$ cat config.mk
export PLATFORM = ihp-sg13g2
export DESIGN_NAME = aes_spi_cmd_ctrl
export DESIGN_NICKNAME = d
export VERILOG_FILES = /design/src/rtl/aes_spi_cmd_ctrl.sv
export SDC_FILE = /design/constraint.sdc
export NUM_CORES = 1
export LEC_CHECK = 0
export BUFFER_PORTS_ARGS = -buffer_cell sg13g2_buf_2
export CAP_MARGIN = 20
export CORE_ASPECT_RATIO = 1.75
export CORE_MARGIN = 22
export CORE_UTILIZATION = 55
export CTS_BUF_LIST = sg13g2_buf_16
export DETAILED_ROUTE_END_ITERATION = 6
export GPL_TIMING_DRIVEN = 0
export PLACE_DENSITY = 0.87
export SYNTH_ARGS = -nofsm -noshare
export SYNTH_HDL_FRONTEND = slang
export SYNTH_SLANG_ARGS = --single-unit
$ cat constraint.sdc
create_clock -name clk -period 2.12 [get_ports clk]
set_clock_uncertainty 0.1 [all_clocks]
set_input_delay 0.424 -clock clk [delete_from_list [all_inputs] [get_ports clk]]
set_output_delay 0.424 -clock clk [all_outputs]
set_load 0.01 [all_outputs]
$ cat src/rtl/aes_spi_cmd_ctrl.sv
`default_nettype none
// ============================================================================
// Module   : aes_spi_cmd_ctrl
// Purpose  : SPI command/data controller feeding an AES-128 CBC core: decodes
//            command frames, assembles key/IV/plaintext, serves ciphertext.
// Revision : 1.0  initial release
// ============================================================================
module aes_spi_cmd_ctrl #(
    parameter int         BLK_BYTES = 16,
    parameter logic [7:0] CMD_PT    = 8'h01,
    parameter logic [7:0] CMD_KEY   = 8'h02,
    parameter logic [7:0] CMD_IV    = 8'h03,
    parameter logic [7:0] CMD_NEXT  = 8'h04,
    parameter logic [7:0] CMD_READ  = 8'h05,
    parameter logic [7:0] CMD_FIRST = 8'h06
) (
    input  logic                   clk,
    input  logic                   rst,
    input  logic                   ss_active,
    input  logic                   rx_valid,
    input  logic [7:0]             rx_byte,
    input  logic                   tx_ready,
    output logic [7:0]             tx_byte,
    output logic                   tx_load,
    output logic [8*BLK_BYTES-1:0] key,
    output logic [8*BLK_BYTES-1:0] iv,
    output logic [8*BLK_BYTES-1:0] pt,
    output logic                   start_first,
    output logic                   start_next,
    input  logic                   aes_busy,
    input  logic                   aes_done,
    input  logic [8*BLK_BYTES-1:0] ct_in,
    output logic                   ct_valid,
    output logic                   err
);

    localparam int               c_blk_bits = 8 * BLK_BYTES;
    localparam int               c_cnt_w    = $clog2(BLK_BYTES + 1);
    localparam logic [c_cnt_w-1:0] c_full   = c_cnt_w'(BLK_BYTES);
    localparam logic [c_cnt_w-1:0] c_one    = c_cnt_w'(1);

    typedef enum logic [1:0] {
        S_IDLE = 2'd0,
        S_CMD  = 2'd1,
        S_LOAD = 2'd2,
        S_READ = 2'd3
    } state_t;

    typedef enum logic [1:0] {
        T_PT  = 2'd0,
        T_KEY = 2'd1,
        T_IV  = 2'd2
    } target_t;

    state_t                r_state;
    state_t                w_state_nxt;
    target_t               r_target;
    logic                  r_ss;
    logic                  r_ss_d;
    logic                  w_frame_start;
    logic                  w_frame_end;
    logic [7:0]            r_cmd;
    logic                  r_cmd_seen;
    logic [c_blk_bits-1:0] r_shadow;
    logic [c_cnt_w-1:0]    r_cnt;
    logic                  r_commit;
    logic [c_blk_bits-1:0] r_key;
    logic [c_blk_bits-1:0] r_iv;
    logic [c_blk_bits-1:0] r_pt;
    logic [c_blk_bits-1:0] r_ct;
    logic                  r_ct_valid;
    logic [c_blk_bits-1:0] r_txsh;
    logic [c_cnt_w-1:0]    r_sent;
    logic [7:0]            r_tx_byte;
    logic                  r_tx_load;
    logic                  r_err;
    logic                  w_start_first;
    logic                  w_start_next;
    logic                  w_start;

    // Edges come from a two-stage history of the already-synchronized select.
    assign w_frame_start = r_ss & ~r_ss_d;
    assign w_frame_end   = ~r_ss & r_ss_d;
    assign w_start       = w_start_first | w_start_next;

    always_ff @(posedge clk or negedge rst) begin
        if (!rst) begin
            r_state <= S_IDLE;
        end else begin
            r_state <= w_state_nxt;
        end
    end

    always_comb begin
        w_state_nxt   = r_state;
        w_start_first = 1'b0;
        w_start_next  = 1'b0;
        case (r_state)
            S_IDLE: if (w_frame_end) w_state_nxt = S_CMD;
            S_CMD: begin
                w_state_nxt = S_IDLE;
                case (r_cmd)
                    CMD_PT, CMD_KEY, CMD_IV: w_state_nxt = S_LOAD;
                    CMD_FIRST: w_start_first = ~aes_busy;
                    CMD_NEXT:  w_start_next  = ~aes_busy;
                    CMD_READ:  if (r_ct_valid) w_state_nxt = S_READ;
                    default:   w_state_nxt = S_IDLE;
                endcase
            end
            // An empty data frame does not cancel the pending load.
            S_LOAD: if (w_frame_end && (r_cnt != '0)) w_state_nxt = S_IDLE;
            S_READ: if (w_frame_end) w_state_nxt = S_IDLE;
            default: w_state_nxt = S_IDLE;
        endcase
    end

    always_ff @(posedge clk or negedge rst) begin
        if (!rst) begin
            r_ss       <= 1'b0;
            r_ss_d     <= 1'b0;
            r_target   <= T_PT;
            r_cmd      <= '0;
            r_cmd_seen <= 1'b0;
            r_shadow   <= '0;
            r_cnt      <= '0;
            r_commit   <= 1'b0;
            r_key      <= '0;
            r_iv       <= '0;
            r_pt       <= '0;
            r_ct       <= '0;
            r_ct_valid <= 1'b0;
            r_txsh     <= '0;
            r_sent     <= '0;
            r_tx_byte  <= '0;
            r_tx_load  <= 1'b0;
            r_err      <= 1'b0;
        end else begin
            r_ss      <= ss_active;
            r_ss_d    <= r_ss;
            r_tx_load <= 1'b0;
            r_commit  <= 1'b0;

            if (r_commit) begin
                case (r_target)
                    T_KEY:   r_key <= r_shadow;
                    T_IV:    r_iv  <= r_shadow;
                    default: r_pt  <= r_shadow;
                endcase
            end

            case (r_state)
                S_IDLE: begin
                    if (rx_valid && !r_cmd_seen) begin
                        r_cmd      <= rx_byte;
                        r_cmd_seen <= 1'b1;
                    end
                end
                S_CMD: begin
                    // Clearing the opcode makes an empty command frame an error.
                    r_cmd      <= '0;
                    r_cmd_seen <= 1'b0;
                    case (r_cmd)
                        CMD_PT, CMD_KEY, CMD_IV: begin
                            r_target <= (r_cmd == CMD_KEY) ? T_KEY :
                                        (r_cmd == CMD_IV)  ? T_IV  : T_PT;
                            r_cnt    <= '0;
                            r_shadow <= '0;
                            r_err    <= 1'b0;
                        end
                        CMD_FIRST, CMD_NEXT: if (aes_busy) r_err <= 1'b1;
                        CMD_READ: begin
                            r_sent <= c_full;
                            if (!r_ct_valid) r_err <= 1'b1;
                        end
                        default: r_err <= 1'b1;
                    endcase
                end
                S_LOAD: begin
                    if (rx_valid && (r_cnt != c_full)) begin
                        r_shadow <= {r_shadow[c_blk_bits-9:0], rx_byte};
                        r_cnt    <= r_cnt + c_one;
                        if (r_cnt == (c_full - c_one)) r_commit <= 1'b1;
                    end
                    if (w_frame_end && (r_cnt != '0) && (r_cnt != c_full)) r_err <= 1'b1;
                end
                S_READ: begin
                    if (w_frame_start) begin
                        r_tx_byte <= r_ct[c_blk_bits-1 -: 8];
                        r_txsh    <= r_ct << 8;
                        r_sent    <= c_one;
                        r_tx_load <= 1'b1;
                    end else if (tx_ready) begin
                        if (r_sent != c_full) begin
                            r_tx_byte <= r_txsh[c_blk_bits-1 -: 8];
                            r_txsh    <= r_txsh << 8;
                            r_sent    <= r_sent + c_one;
                            r_tx_load <= 1'b1;
                        end else begin
                            r_tx_byte <= 8'h00;
                        end
                    end
                end
                default: ;
            endcase

            // A new start invalidates the result even if a capture lands alongside.
            if (aes_done) r_ct <= ct_in;
            if (w_start) begin
                r_ct_valid <= 1'b0;
            end else if (aes_done) begin
                r_ct_valid <= 1'b1;
            end
        end
    end

    assign key         = r_key;
    assign iv          = r_iv;
    assign pt          = r_pt;
    assign tx_byte     = r_tx_byte;
    assign tx_load     = r_tx_load;
    assign start_first = w_start_first;
    assign start_next  = w_start_next;
    assign ct_valid    = r_ct_valid;
    assign err         = r_err;

endmodule
`default_nettype wire

$ cat ihp-sg13g2_excerpts/config.mk
# Excerpt of ihp-sg13g2/config.mk
# A value set with ?= is a default, which the design's own settings replace.
export DONT_USE_CELLS += \
sg13g2_lgcp_1 \
sg13g2_sighold \
sg13g2_slgcp_1 \
sg13g2_dfrbp_2
export CORE_MARGIN ?= 17.5
export PLACE_DENSITY ?= 0.65
export MIN_ROUTING_LAYER    ?= Metal2
export MAX_ROUTING_LAYER    ?= Metal5
$ cat ihp-sg13g2_excerpts/tech.lef
# Excerpt of ihp-sg13g2/lef/sg13g2_tech.lef
LAYER Metal2
  TYPE ROUTING ;
  DIRECTION VERTICAL ;
  PITCH 0.48 ;
  WIDTH 0.20 ;
END Metal2
LAYER Metal3
  TYPE ROUTING ;
  DIRECTION HORIZONTAL ;
  PITCH 0.42 ;
  WIDTH 0.20 ;
END Metal3
LAYER Metal4
  TYPE ROUTING ;
  DIRECTION VERTICAL ;
  PITCH 0.48 ;
  WIDTH 0.20 ;
END Metal4
LAYER Metal5
  TYPE ROUTING ;
  DIRECTION HORIZONTAL ;
  PITCH 0.42 ;
  WIDTH 0.20 ;
END Metal5
# Excerpt of ihp-sg13g2/lef/sg13g2_stdcell.lef
SITE CoreSite
  CLASS CORE ;
  SIZE 0.48 BY 3.78 ;
END CoreSite
$ cat ihp-sg13g2_excerpts/setRC.tcl
# Excerpt of ihp-sg13g2/setRC.tcl
# Resistance in kohm and capacitance in pF, per um of wire. Final timing uses extracted values instead.
set_layer_rc -layer Metal2 -resistance 2.53519E-03 -capacitance 1.69121E-04
set_layer_rc -layer Metal3 -resistance 1.54329E-03 -capacitance 1.82832E-04
set_layer_rc -layer Metal4 -resistance 6.31424E-04 -capacitance 1.66454E-04
set_layer_rc -layer Metal5 -resistance 6.84051E-04 -capacitance 8.57431E-05
set_wire_rc -signal -resistance 2.07259E-03 -capacitance 1.73072E-04
set_wire_rc -clock -resistance 2.48603E-03 -capacitance 1.44812E-04
$ cat ihp-sg13g2_excerpts/cells.lib
/* An excerpt, not the whole library; the values are those that the flow read. It holds, for a
   selection of cell families, the type with the most instances after synthesis of run 1. Some cells
   of the worst setup path after synthesis of run 1 are included. Delay tables are given for some
   arcs of that path. Where several tables fit an arc's edges, the slowest sets its delay; tables
   that set no delay on this path are left out. Other cells, attributes and tables are omitted. */
/* ihp-sg13g2/lib/sg13g2_stdcell_typ_1p20V_25C.lib */
library (sg13g2_stdcell_typ_1p20V_25C) {
  delay_model : table_lookup;
  capacitive_load_unit (1,pf);
  leakage_power_unit : "1pW";
  time_unit : "1ns";
  voltage_unit : "1V";
  nom_temperature : 25;
  nom_voltage : 1.2;
  operating_conditions (sg13g2_stdcell_typ_1p20V_25C) {
    process : 1;
    temperature : 25;
    voltage : 1.2;
  }
  lu_table_template (TIMING_DELAY_7x7ds1) {
    variable_1 : input_net_transition;
    variable_2 : total_output_net_capacitance;
  }
  cell (sg13g2_a21o_1) {
    area : 12.7008;
    pin (X) {
      direction : "output";
      function : "((A1*A2)+B1)";
      timing () {
        related_pin : "A2";
        timing_sense : positive_unate;
        timing_type : combinational;
        when : "!B1";
        cell_fall (TIMING_DELAY_7x7ds1) {
          index_1 ("0.0186, 0.0966, 0.174, 0.3294, 0.6408, 1.263, 2.5074");
          index_2 ("0.001, 0.0234, 0.039, 0.0648, 0.108, 0.18, 0.3");
          values ( \
            "0.100553, 0.165033, 0.201213, 0.259171, 0.355489, 0.515701, 0.782203", \
            "0.131804, 0.196942, 0.23306, 0.291116, 0.387456, 0.548023, 0.814058", \
            "0.153553, 0.220067, 0.256482, 0.31468, 0.411171, 0.57123, 0.837844", \
            "0.18601, 0.25557, 0.292401, 0.350942, 0.447564, 0.607951, 0.87445", \
            "0.229472, 0.306266, 0.343796, 0.40263, 0.499519, 0.660145, 0.926723", \
            "0.282862, 0.371853, 0.412092, 0.472445, 0.56862, 0.728643, 0.996356", \
            "0.351107, 0.459021, 0.503041, 0.567354, 0.664991, 0.826321, 1.09324" \
          );
        }
      }
    }
    pin (A1) {
      direction : "input";
      capacitance : 0.00271758;
    }
    pin (A2) {
      direction : "input";
      capacitance : 0.00280734;
    }
    pin (B1) {
      direction : "input";
      capacitance : 0.00263163;
    }
  }
  cell (sg13g2_dfrbpq_1) {
    area : 48.9888;
    cell_leakage_power : 510.516;
    pin (Q) {
      direction : "output";
      function : "IQ";
    }
    pin (CLK) {
      direction : "input";
      capacitance : 0.00276968;
    }
    pin (D) {
      direction : "input";
      capacitance : 0.00141962;
    }
    pin (RESET_B) {
      direction : "input";
      capacitance : 0.00508666;
    }
    ff (IQ,IQN) {
      clear : "RESET_B'";
      clocked_on : "CLK";
      next_state : "D";
    }
  }
  cell (sg13g2_mux2_1) {
    area : 18.144;
    cell_leakage_power : 246.339;
    pin (X) {
      direction : "output";
      function : "(!S*A0)+(S*A1)";
    }
    pin (A0) {
      direction : "input";
      capacitance : 0.00278055;
    }
    pin (A1) {
      direction : "input";
      capacitance : 0.00288461;
    }
    pin (S) {
      direction : "input";
      capacitance : 0.00505031;
    }
  }
  cell (sg13g2_nand2_1) {
    area : 7.2576;
    cell_leakage_power : 81.2456;
    pin (Y) {
      direction : "output";
      function : "!(A*B)";
    }
    pin (A) {
      direction : "input";
      capacitance : 0.00288593;
    }
    pin (B) {
      direction : "input";
      capacitance : 0.00297812;
    }
  }
  cell (sg13g2_nand3b_1) {
    area : 12.7008;
    pin (Y) {
      direction : "output";
      function : "!(!A_N*B*C)";
      timing () {
        related_pin : "C";
        timing_sense : negative_unate;
        timing_type : combinational;
        cell_fall (TIMING_DELAY_7x7ds1) {
          index_1 ("0.0186, 0.0966, 0.174, 0.3294, 0.6408, 1.263, 2.5074");
          index_2 ("0.001, 0.0234, 0.039, 0.0648, 0.108, 0.18, 0.3");
          values ( \
            "0.0602347, 0.196311, 0.289526, 0.443685, 0.701302, 1.13078, 1.84671", \
            "0.0852217, 0.226951, 0.320666, 0.475036, 0.733121, 1.16292, 1.87931", \
            "0.10193, 0.253028, 0.347963, 0.502714, 0.761096, 1.19073, 1.90678", \
            "0.125252, 0.297875, 0.3982, 0.556315, 0.81563, 1.24579, 1.96327", \
            "0.156048, 0.372453, 0.48493, 0.655241, 0.923731, 1.35708, 2.07363", \
            "0.194118, 0.488339, 0.623842, 0.820704, 1.115, 1.57035, 2.29791", \
            "0.252543, 0.653643, 0.835225, 1.07949, 1.42691, 1.93549, 2.71271" \
          );
        }
      }
    }
    pin (A_N) {
      direction : "input";
      capacitance : 0.00222256;
    }
    pin (B) {
      direction : "input";
      capacitance : 0.00297309;
    }
    pin (C) {
      direction : "input";
      capacitance : 0.00298984;
    }
  }
  cell (sg13g2_o21ai_1) {
    area : 9.072;
    cell_leakage_power : 126.64;
    pin (Y) {
      direction : "output";
      function : "!((A1+A2)*B1)";
    }
    pin (A1) {
      direction : "input";
      capacitance : 0.00337155;
    }
    pin (A2) {
      direction : "input";
      capacitance : 0.0033406;
    }
    pin (B1) {
      direction : "input";
      capacitance : 0.00320963;
    }
  }
}
Cells and area after synthesis of run 1, for the excerpt's cell types
{ "synth_cell_usage": {"columns": ["cell_type", "count", "total_area_um2"], "rows": [
  ["dfrbpq_1", 797, 39044.1],
  ["mux2_1", 514, 9326.0],
  ["nand2_1", 392, 2845.0],
  ["o21ai_1", 271, 2458.5],
  ["nand3b_1", 5, 63.5],
  ["a21o_1", 4, 50.8],
  ["other types (24)", 640, 6389.4],
  ["all cells", 2623, 60177.3]
]} }

Cell delays on the worst setup path before layout of run 1
OpenSTA, ideal clock, no wires.
{ "synth_path_start": {"path_kind": "input to register", "input_arrival_ns": 0.4240} }
{ "synth_path_arcs": {"columns": ["cell_type", "arc", "edge_in_out", "input_slew_ns", "load_cap_pF", "arc_delay_ns"], "rows": [
  ["buf_2", "A -> X", "rise -> rise", 0.0000, 0.0148, 0.0682],
  ["nand3b_1", "C -> Y", "rise -> fall", 0.0411, 0.0056, 0.0959],
  ["a21oi_1", "B1 -> Y", "fall -> rise", 0.0747, 0.0058, 0.0935],
  ["a21oi_1", "B1 -> Y", "rise -> fall", 0.0826, 0.0036, 0.0483],
  ["buf_4", "A -> X", "fall -> fall", 0.0568, 0.0336, 0.1035],
  ["buf_8", "A -> X", "fall -> fall", 0.0411, 0.0721, 0.0989],
  ["a21o_1", "B1 -> X", "fall -> fall", 0.0428, 0.0028, 0.1053],
  ["a21o_1", "A2 -> X", "fall -> fall", 0.0272, 0.0014, 0.1052]
]} }
{ "synth_path_end": {"arrival_time_ns": 1.1429, "required_ns": 1.9011, "path_slack_ns": 0.7582} }

==> results by group, run 1 <==
Outcome
  – Status: complete, but fails checks
  – Failing checks: max-fanout violations

Floorplan
  – N_taps: 0
  – Core Box Area: 0.109 sq mm
  – Initial Util: between 50 and 60%
  – Die W: 294 um
  – Row cnt: approximately 120
  – Boundary pin count: 540
  – Die H: 482 um
  – Die Area: 0.142 sq mm

Cells and area
  – # nets final: 3711
  – Post-Route Utilization: 67.3%
  – Post-route insts no fill: about 3600
  – Layout area overhead: 21.3%
  – Layout cell share with drive strength beyond 1: 21.6%
  – ANT cells: 0

Worst setup path
  – Setup crit start kind: register
  – Crit-path max FO: 4
  – Flop-to-flop setup slack: 0.20 ns
  – Crit path capture type: primary output
  – Worst Reg-to-Reg Cells: 11
  – Worst setup startpoint: r_cmd[6]
  – CP Class: reg -> out
  – Crit path largest cell delay: 0.22 ns
  – CP required: between 1.5 and 2 ns
  – Slowest cell on the critical path: or4_1
  – Top delay family on crit path: simple AND/OR/NAND/NOR gates
  – CP arrival: 1.43 ns
  – Reg-to-reg endpoint: r_shadow[71]
  – Worst path depth: 6
  – Worst path buffer plus inverter count: 2
  – End of the critical path: start_next
  – Worst flop-to-flop path startpoint: r_cnt[0]
  – Worst path cell trace: or4_1, buf_2, nor3_2, and2_1, nor2b_1, buf_2
  – Critical path's most frequent cell: buf_2

Drt
  – Final WL: 154000 um
  – Via/cell ratio: 7.07
  – Final ANT Viol Nets: 0
  – Residual DRC: 0
  – Routed vias: 25300
  – Routed len/inst: 43.0 um
  – Initial DRC Count: 1900
  – First-pass DRT Iterations: 5

Pwr
  – Pwr dens: 552 mW/mm^2
  – Total Power: 40300 uW
  – Leakage: 2.94 uW
  – NetSw: 7390 uW
  – Combinational power share: under 10%
  – Peak VDD IR: 9.26 mV
  – Int Power: 32900 uW
  – Sequential share of power: 57.5%
  – Sw frac: between 10% and 20%
  – Clk pwr share: about 33%

Clock network
  – Worst skew pair latency: 0.34 ns
  – Sink Count: 797
  – Max Root-Sink Buffers: 3
  – Root buffer cell: buf_16
  – TritonCTS clock tree: built
  – CTS Buf Count: roughly 120
  – Clk slew on worst S/H paths: 0.02 ns
  – H-tree depth: 4

STA
  – Worst-Margin Slew: 0.386 ns
  – Slew margin rel.: 84.6%
  – Unrepaired setup endpoints after global routing: false
  – Final setup vio count: 0
  – Period utilization: 92.0%
  – Max Slew Vio Count: 0
  – Pins over their fanout limit: 1
  – Final hold violations: 0
  – Fmax: 513 MHz
  – Tmin final: 1.95 ns

Placement
  – HPWL Detailed: about 110000 um
  – Placed insts: 3447
  – Placer Congestion: approximately 0.60
  – IO Port Bufs: approximately 540

GRT
  – Pin count of the biggest net entering global routing: 17
  – Vias in the first global route: 24100
  – Antenna violations before repair: 0
  – GRT Util Overall: around 14%
  – Remaining Overflow, GRT: 0
  – First-pass GRT wire length: about 220000 um

Logic synthesis
  – Synthesis warning total: 1
  – Post-synthesis xor/xnor area fraction: less than 1%
  – Simple-gate share of the synthesized area: under 10%
  – Synth area leaders: dfrbpq_1 65%, mux2_1 15%, nand2_1 4.7%, o21ai_1 4.1%, buf_1 2.5%
  – Sequential area share after synthesis: 64.9%
  – Mapped Avg Cell Area: approximately 23 sq um
  – Mapped Area: roughly 0.06 sq mm
  – Compound-cell area share of the yosys netlist: between 6 and 7%
  – Yosys cell types: 30
  – Top cell type's share of synthesized area: between 60% and 70%
  – Proportion of synthesized area in mux cells: 15.5%
  – Post-synth net total: between 2000 and 3000
  – Largest family of logic cells by synthesized area: multiplexers
  – Dominant synthesized flop cell: dfrbpq_1
  – Post-Syn Instances: 2623
  – Cell accounting for the most synthesized area: dfrbpq_1
  – Seq cells post-synth: approximately 800

Hold path
  – Worst Hold Class: in -> reg
  – Cells on Worst Hold Path: 1

Run
  – Maximum Capacitance Violations: 0
==> placed cells by master (no fill, tap or decap), drive strengths merged <==
cell	count
a21o	4
a21oi	123
a221oi	1
a22oi	24
and2	123
and3	2
buf	1260
dfrbpq	797
inv	16
mux2	514
nand2	392
nand2b	8
nand3	7
nand3b	5
nand4	1
nor2	13
nor2b	5
nor3	5
nor4	3
o21ai	271
or2	2
or3	1
or4	1
xnor2	1
==> cell usage after synthesis (13+ instances only) <==
cell type and n:
a22oi_1 24, nand2_1 392, inv_1 15, mux2_1 514
o21ai_1 271, buf_1 208, and2_1 123, buf_2 33
dfrbpq_1 797, buf_8 55, nor2_1 13, a21oi_1 123
==> cells by family after synthesis <==
| kind of cell | Yosys count |
|---|---|
| flops | 797 |
| simple gates | 568 |
| mux | 514 |
| compound gates | 423 |
| buf+inv | 320 |
| xor+xnor | 1 |
==> layer usage <==
metal / wire, um / global-route usage [%] / vias to the layer above / part of all wire, %
Metal1: - / - / 11400 / -
Metal4: 12700 / 1.79 / 23 / 8.3
Metal3: 62200 / 19.0 / 1454 / 40
Metal2: 78700 / 36.8 / 12400 / 51
Metal5: 162 / 0 / - / 0.11
==> sequential cells by signal, indices dropped and copies added (netlist names), 2 cells and up <==
name and count:
iv 128, key 128, pt 128, r_ct 128, r_shadow 128, r_txsh 120
r_cmd 8, tx_byte 8, r_cnt 5, r_sent 5, r_state 2, r_target 2
==> final cells by class <==
| class | count | area, sq um |
|---|---|---|
| inverter | 15 | 81.6 |
| buffer | 305 | 3300 |
| fill | 4175 | 35500 |
| clock inverter | 1 | 10.9 |
| timing repair buffer | 826 | 6980 |
| multi-input combinational | 1506 | 17800 |
| clock buffer | 129 | 5850 |
| sequential | 797 | 39000 |
==> power by group through the flow <==
stage	sequential (uW)	clock, uW	combinational [uW]
2_1_floorplan	23100	0	2370
3_3_place_gp	23900	0	3250
3_5_place_dp	23300	0	3690
4_1_cts	23200	13300	3770
5_1_grt	23300	13800	4160
6_report	23200	13300	3810
==> how the worst min path moves through the flow <==
stage	slack [ns]	to	from
floorplan	0.11	r_ss_d	r_ss
global placement	0.12	r_ss_d	r_ss
detailed placement	0.13	r_ss_d	r_ss
CTS	0.05	r_ss	ss_active
global route	0.06	r_ss	ss_active
finish	0.1	r_ss	ss_active
==> stage by stage <==
step                setup slack, ns  setup TNS [ns]  hold WS [ns]  area (sq um)
finish                        0.170               0        0.0955         73000
CTS                         0.00469               0        0.0497         73000
detailed placement          -0.0597          -0.846         0.126         67100
global route                 0.0206               0        0.0562         73000
floorplan                     0.758               0         0.108         60200
global placement              -8.23        -5989.26         0.117         65000
==> timing repair <==
action,in CTS,in global routing
setup buffers,0,0
setup endpoints to repair,0,133
hold buffers,0,0
resized for setup,0,4
Power figures use the tool's default switching activity.
==> run 2: changes to the inputs <==
--- a/config.mk
+++ b/config.mk
@@ -9,11 +9,12 @@
 export CAP_MARGIN = 20
 export CORE_ASPECT_RATIO = 1.75
 export CORE_MARGIN = 22
-export CORE_UTILIZATION = 55
+export CORE_UTILIZATION = 61
 export CTS_BUF_LIST = sg13g2_buf_16
 export DETAILED_ROUTE_END_ITERATION = 6
 export GPL_TIMING_DRIVEN = 0
-export PLACE_DENSITY = 0.87
+export PLACE_DENSITY = 0.95
+export RECOVER_POWER = 100
 export SYNTH_ARGS = -nofsm -noshare
 export SYNTH_HDL_FRONTEND = slang
 export SYNTH_SLANG_ARGS = --single-unit
==> results by group, run 2 (synthesis results as in run 1) <==
Pwr
  – Clk pwr share: 33.3% (+0.3 points)
  – NetSw: 7950 uW (+7.5%)
  – Leakage: 2.33 uW (-21%)
  – Pwr dens: 567 mW/mm^2 (+2.8%)
  – Peak VDD IR: 11.9 mV (+29%)
  – Combinational power share: 9.6% (about the same)
  – Int Power: 32700 uW (-0.61%)
  – Total Power: 40700 uW (+0.88%)
  – Sw frac: 19.5% (+1.2 points)
  – Sequential share of power: 57.2% (-0.3 points)

Cells and area
  – Most frequent cells in the layout: 947 x buf_1, 797 x dfrbpq_1, 514 x mux2_1
  – Layout cell share with drive strength beyond 1: 8.84% (-13 points)
  – Post-Route Utilization: 73.4% (+6.1 points)
  – Most common cell after layout, fill and taps aside: buf_1
  – # nets final: 3708 (-0.081%)
  – ANT cells: 0 (unchanged)
  – Layout area overhead: 19.1%

Drt
  – Routed vias: 28000 (+11%)
  – Final WL: 177000 um (+15%)
  – Routed len/inst: 49.5 um (+15%)
  – First-pass DRT Iterations: 5 (unchanged)
  – Final ANT Viol Nets: 0 (unchanged)
  – Residual DRC: 0 (unchanged)
  – Via/cell ratio: 7.83 (+11%)
  – Initial DRC Count: 3121 (+64%)

Floorplan
  – N_taps: 0 (unchanged)
  – Die H: 460 um (-4.6%)
  – Die W: 281 um (-4.3%)
  – Boundary pin count: 540 (unchanged)
  – Row cnt: 109 (-5.2%)
  – Core Box Area: 0.0977 sq mm (-10%)
  – Die Area: 0.129 sq mm (-8.7%)
  – Initial Util: 61.6% (+6.1 points)

Clock network
  – Max Root-Sink Buffers: 3 (unchanged)
  – Worst skew pair latency: 0.34 ns (about the same)
  – Hold-fix buffers at CTS: 0 (unchanged)
  – Root buffer cell: buf_16
  – TritonCTS clock tree: built
  – H-tree depth: 4 (unchanged)
  – CTS Buf Count: 117 (unchanged)
  – Clk slew on worst S/H paths: 0.03 ns (about the same)
  – Sink Count: 797 (unchanged)

GRT
  – GRT Util Overall: 17.4% (+3.5 points)
  – First-pass GRT wire length: 249000 um (+14%)
  – Pin count of the biggest net entering global routing: 17 (unchanged)
  – Antenna violations before repair: 0 (unchanged)
  – Remaining Overflow, GRT: 0 (unchanged)
  – Vias in the first global route: 25900 (+7.7%)

Worst setup path
  – Critical path's most frequent cell: buf_4
  – Slowest cell on the critical path: buf_1
  – CP required: 2.23 ns (+0.63 ns)
  – CP Class: reg -> reg
  – Setup crit start kind: register
  – Crit path capture type: register
  – Crit-path max FO: 8 (+4)
  – CP arrival: 2.16 ns (+0.73 ns)
  – Worst path cell trace: buf_4, nor4_2, a21oi_1, a21oi_1, buf_4, buf_16, buf_4, buf_1, buf_1, nand2_1, o21ai_1
  – Crit path largest cell delay: 0.26 ns (+0.04 ns)

STA
  – Pins over their fanout limit: 1 (unchanged)
  – Final hold violations: 0 (unchanged)
  – Tmin final: 2.05 ns (+0.103 ns)
  – Final setup vio count: 0 (unchanged)
  – Period utilization: 96.8% (+4.8 points)
  – Max Slew Vio Count: 0 (unchanged)
  – Slew margin rel.: 83.9% (-0.70 points)
  – Worst-Margin Slew: 0.403 ns (+0.0177 ns)
  – Fmax: 487 MHz (-5.0%)
  – Unrepaired setup endpoints after global routing: false

Run
  – Maximum Capacitance Violations: 0 (unchanged)

Outcome
  – Failing checks: max-fanout violations
  – Status: complete, but fails checks

Hold path
  – Worst Hold Class: in -> reg

Placement
  – Placer Congestion: 0.629 (+4.5%)
  – IO Port Bufs: 537 (unchanged)
  – HPWL Detailed: 119000 um (+7.2%)
-- run 2: worst max-delay path, delay by kind of cell (launching register included) --
family / cells / cell delay (ns)
buffers and inverters: 6 / 0.87
AOI/OAI and AO/OA: 3 / 0.39
and+or+nand+nor: 2 / 0.38
DFF: 1 / 0.18
-- run 2: power by group through the flow --
stage	sequential, uW	clock (uW)	combinational [uW]
2_1_floorplan	23100	0	2370
3_3_place_gp	23900	0	3250
3_5_place_dp	23300	0	3740
4_1_cts	23200	13400	4000
5_1_grt	23300	13900	4150
6_report	23200	13500	3890
-- run 2: repair_timing --
action                     CTS  global route
setup buffers                0             2
pin swaps                    0             1
resized for setup            3             4
setup endpoints to repair   53            10
-- run 2: path summary, 6_finish.rpt --
path / slack, ns / start / end / depth (start not counted)
max: 0.07 / r_cnt[1] / r_shadow[73] / 11
min: 0.1 / ss_active / r_ss / 1
max reg2reg: 0.07 / r_cnt[1] / r_shadow[73] / 11
min reg2reg: 0.14 / r_ss / r_ss_d / 0
max in group asynchronous: 0.09 / rst / pt[31] / 7
min in group asynchronous: 0.47 / rst / r_ss_d / 2
-- run 2: metrics by stage --
step	worst slack, ns	hold slack (ns)	area [sq um]	cells	setup TNS, ns
2_1_floorplan	0.758	0.108	60200	2623	0
3_3_place_gp	-8.04	0.119	65000	3160	-5928.32
3_5_place_dp	-0.202	0.133	67100	3443	-4.29
4_1_cts	0.0636	0.0469	73000	3573	0
5_1_grt	0.0249	0.0474	71700	3576	0
6_report	0.0676	0.0981	71700	3576	0
-- run 2: metal layers --
layer	vias up	wire length [um]	global-route usage, %
Metal5	-	753	0.197
Metal4	50	22200	3.62
Metal3	2404	68200	22.8
Metal2	14100	85900	46.0
Metal1	11400	-	-
-- run 2: final cells by class --
| cell class | instances | area [sq um] |
|---|---|---|
| fill | 3334 | 26000 |
| clock inverter | 1 | 10.9 |
| inverter | 15 | 81.6 |
| timing repair buffer | 823 | 6240 |
| buffer | 305 | 2720 |
| sequential | 797 | 39000 |
| clock buffer | 129 | 5850 |
| multi-input combinational | 1506 | 17700 |
==> run 3: changes to the inputs <==
--- a/config.mk
+++ b/config.mk
@@ -7,7 +7,7 @@
 export LEC_CHECK = 0
 export BUFFER_PORTS_ARGS = -buffer_cell sg13g2_buf_2
 export CAP_MARGIN = 20
-export CORE_ASPECT_RATIO = 1.75
+export CORE_ASPECT_RATIO = 0.5
 export CORE_MARGIN = 22
 export CORE_UTILIZATION = 61
 export CTS_BUF_LIST = sg13g2_buf_16
==> results by group, run 3 (synthesis results as in run 1) <==
Drt
  – Final ANT Viol Nets: 0 (unchanged)
  – DRT Metal2 WL: 81100 um (-5.5%)
  – First-pass DRT Iterations: 6 (+1)
  – Final WL: 149000 um (-16%)
  – Residual DRC: 0 (unchanged)
  – Metal4 WL: 14300 um (-36%)
  – Routed len/inst: 41.6 um (-16%)
  – Routed vias: 25500 (-8.9%)
  – Initial DRC Count: 1962 (-37%)
  – Via/cell ratio: 7.13 (-8.9%)
  – Metal3 WL: 53100 um (-22%)

Cells and area
  – ANT cells: 0 (unchanged)
  – # nets final: 3709 (+0.027%)
  – # fillers: 3658 (+9.7%)
  – Most common cell after layout, fill and taps aside: buf_1
  – Post-route insts no fill: 3577 (+0.028%)
  – Layout cell share with drive strength beyond 1: 8.86% (+0.025 points)
  – Most frequent cells in the layout: 946 x buf_1, 797 x dfrbpq_1, 514 x mux2_1
  – Layout area overhead: 19.2% (about the same)

Worst setup path
  – Setup crit start kind: register
  – Crit-path max FO: 8 (unchanged)
  – CP required: 2.22 ns (about the same)
  – Reg-to-reg endpoint: r_shadow[98]
  – CP Class: reg -> reg
  – CP arrival: 2.08 ns (-0.08 ns)
  – Flop-to-flop setup slack: 0.14 ns (+0.07 ns)
  – Worst flop-to-flop path startpoint: r_cnt[0]
  – Worst Reg-to-Reg Cells: 11 (unchanged)
  – Crit path capture type: register

GRT
  – First-pass GRT wire length: 214000 um (-14%)
  – Pin count of the biggest net entering global routing: 17 (unchanged)
  – Antenna violations before repair: 0 (unchanged)
  – Vias in the first global route: 25000 (-3.5%)
  – Remaining Overflow, GRT: 0 (unchanged)
  – GRT Util Overall: 14.4% (-3.1 points)

Clock network
  – Clk slew on worst S/H paths: 0.03 ns (about the same)
  – Root buffer cell: buf_16
  – Worst skew pair latency: 0.34 ns (about the same)
  – TritonCTS clock tree: built
  – H-tree depth: 4 (unchanged)
  – CTS Buf Count: 117 (unchanged)
  – Sink Count: 797 (unchanged)
  – Max Root-Sink Buffers: 3 (unchanged)

Pwr
  – Total Power: 40200 uW (-1.1%)
  – Pwr dens: 560 mW/mm^2 (-1.2%)
  – Leakage: 2.23 uW (-4.3%)
  – Peak VDD IR: 10.4 mV (-13%)

STA
  – Final hold violations: 0 (unchanged)
  – Unrepaired setup endpoints after global routing: false
  – Tmin final: 1.98 ns (-0.0710 ns)
  – Final setup vio count: 0 (unchanged)
  – Worst-Margin Slew: 0.435 ns (+0.0319 ns)
  – Fin Setup TNS: 0 ns (unchanged)
  – Slew margin rel.: 82.6% (-1.3 points)
  – Period utilization: 93.5% (-3.3 points)
  – Max Slew Vio Count: 0 (unchanged)
  – Fmax: 505 MHz (+3.6%)
  – Pins over their fanout limit: 1 (unchanged)

Placement
  – Placed insts: 3444 (+0.029%)
  – Placer Congestion: 0.522 (-17%)
  – IO Port Bufs: 537 (unchanged)
  – HPWL Detailed: 108000 um (-8.6%)

Floorplan
  – Core Box Area: 0.0973 sq mm (-0.36%)
  – Row cnt: 58 (-47%)
  – Boundary pin count: 540 (unchanged)
  – N_taps: 0 (unchanged)
  – Die Area: 0.130 sq mm (+0.45%)
  – Die W: 488 um (+73%)
  – Die H: 266 um (-42%)
  – Initial Util: 61.8% (+0.23 points)

Hold path
  – WHS Endpoint: r_ss
  – Worst Hold Class: in -> reg
  – Cells on Worst Hold Path: 1 (unchanged)
  – HP Start: ss_active

Outcome
  – Status: complete, but fails checks
  – Failing checks: max-fanout violations

Run
  – Maximum Capacitance Violations: 0 (unchanged)
[run 3: timing repair]
item	4_1_cts	5_1_grt
gates resized for setup	1	3
setup buffers	0	0
pin swaps	0	0
setup endpoints to repair	31	85
hold buffers	0	0
[run 3: how the worst max path moves through the flow]
stage | slack [ns] | depth (start not counted) | end | startpoint
finish | 0.14 | 11 | r_shadow[98] | r_cnt[0]
global route | 0.05 | 9 | r_shadow[107] | r_state[1]
CTS | 0.04 | 11 | r_txsh[93] | r_sent[1]
detailed placement | -0.16 | 7 | key[123] | rst
global placement | -7.89 | 1 | iv[98] | rst
floorplan | 0.76 | 8 | r_cnt[4] | rx_valid
[run 3: critical path, stage by stage (launching register included)]
cell,delay (ns)
dfrbpq_1,0.18
buf_4,0.10
nor4_2,0.22
a21oi_1,0.15
a21oi_1,0.12
buf_4,0.15
buf_16,0.09
buf_2,0.20
buf_1,0.16
buf_1,0.21
nand2_1,0.12
o21ai_1,0.06
[run 3: final cells by class]
type / count / area [sq um] / area share, %
inverters: 15 / 81.6 / 0.114
clock buffers: 129 / 5850 / 8.16
plain buffers: 305 / 2770 / 3.86
repair buffers: 824 / 6240 / 8.70
flip-flops and latches: 797 / 39000 / 54.4
multi-input cells: 1506 / 17700 / 24.7
clock inverters: 1 / 10.9 / 0.0152
[run 3: through the flow]
| stage | util [%] | cell area [sq um] | hold WS (ns) | setup slack (ns) |
|---|---|---|---|---|
| global placement | 66.8 | 65000 | 0.117 | -7.89 |
| finish | 73.7 | 71700 | 0.0941 | 0.139 |
| floorplan | - | 60200 | 0.108 | 0.758 |
| detailed placement | 68.9 | 67100 | 0.122 | -0.160 |
| global route | 73.7 | 71700 | 0.0333 | 0.0486 |
| CTS | 75.0 | 73000 | 0.0374 | 0.0388 |
[run 3: metal layers]
layer	track usage [%]	part of all wire, %	vias up
Metal3	18.1	36	1437
Metal1	-	-	11400
Metal2	39.6	55	12700
Metal5	0	0.061	-
Metal4	2.56	9.6	10
[run 3: power breakdown]
group,switching (uW),internal [uW]
Sequential,660,22500
Clock,4570,8820
Combinational,2230,1400
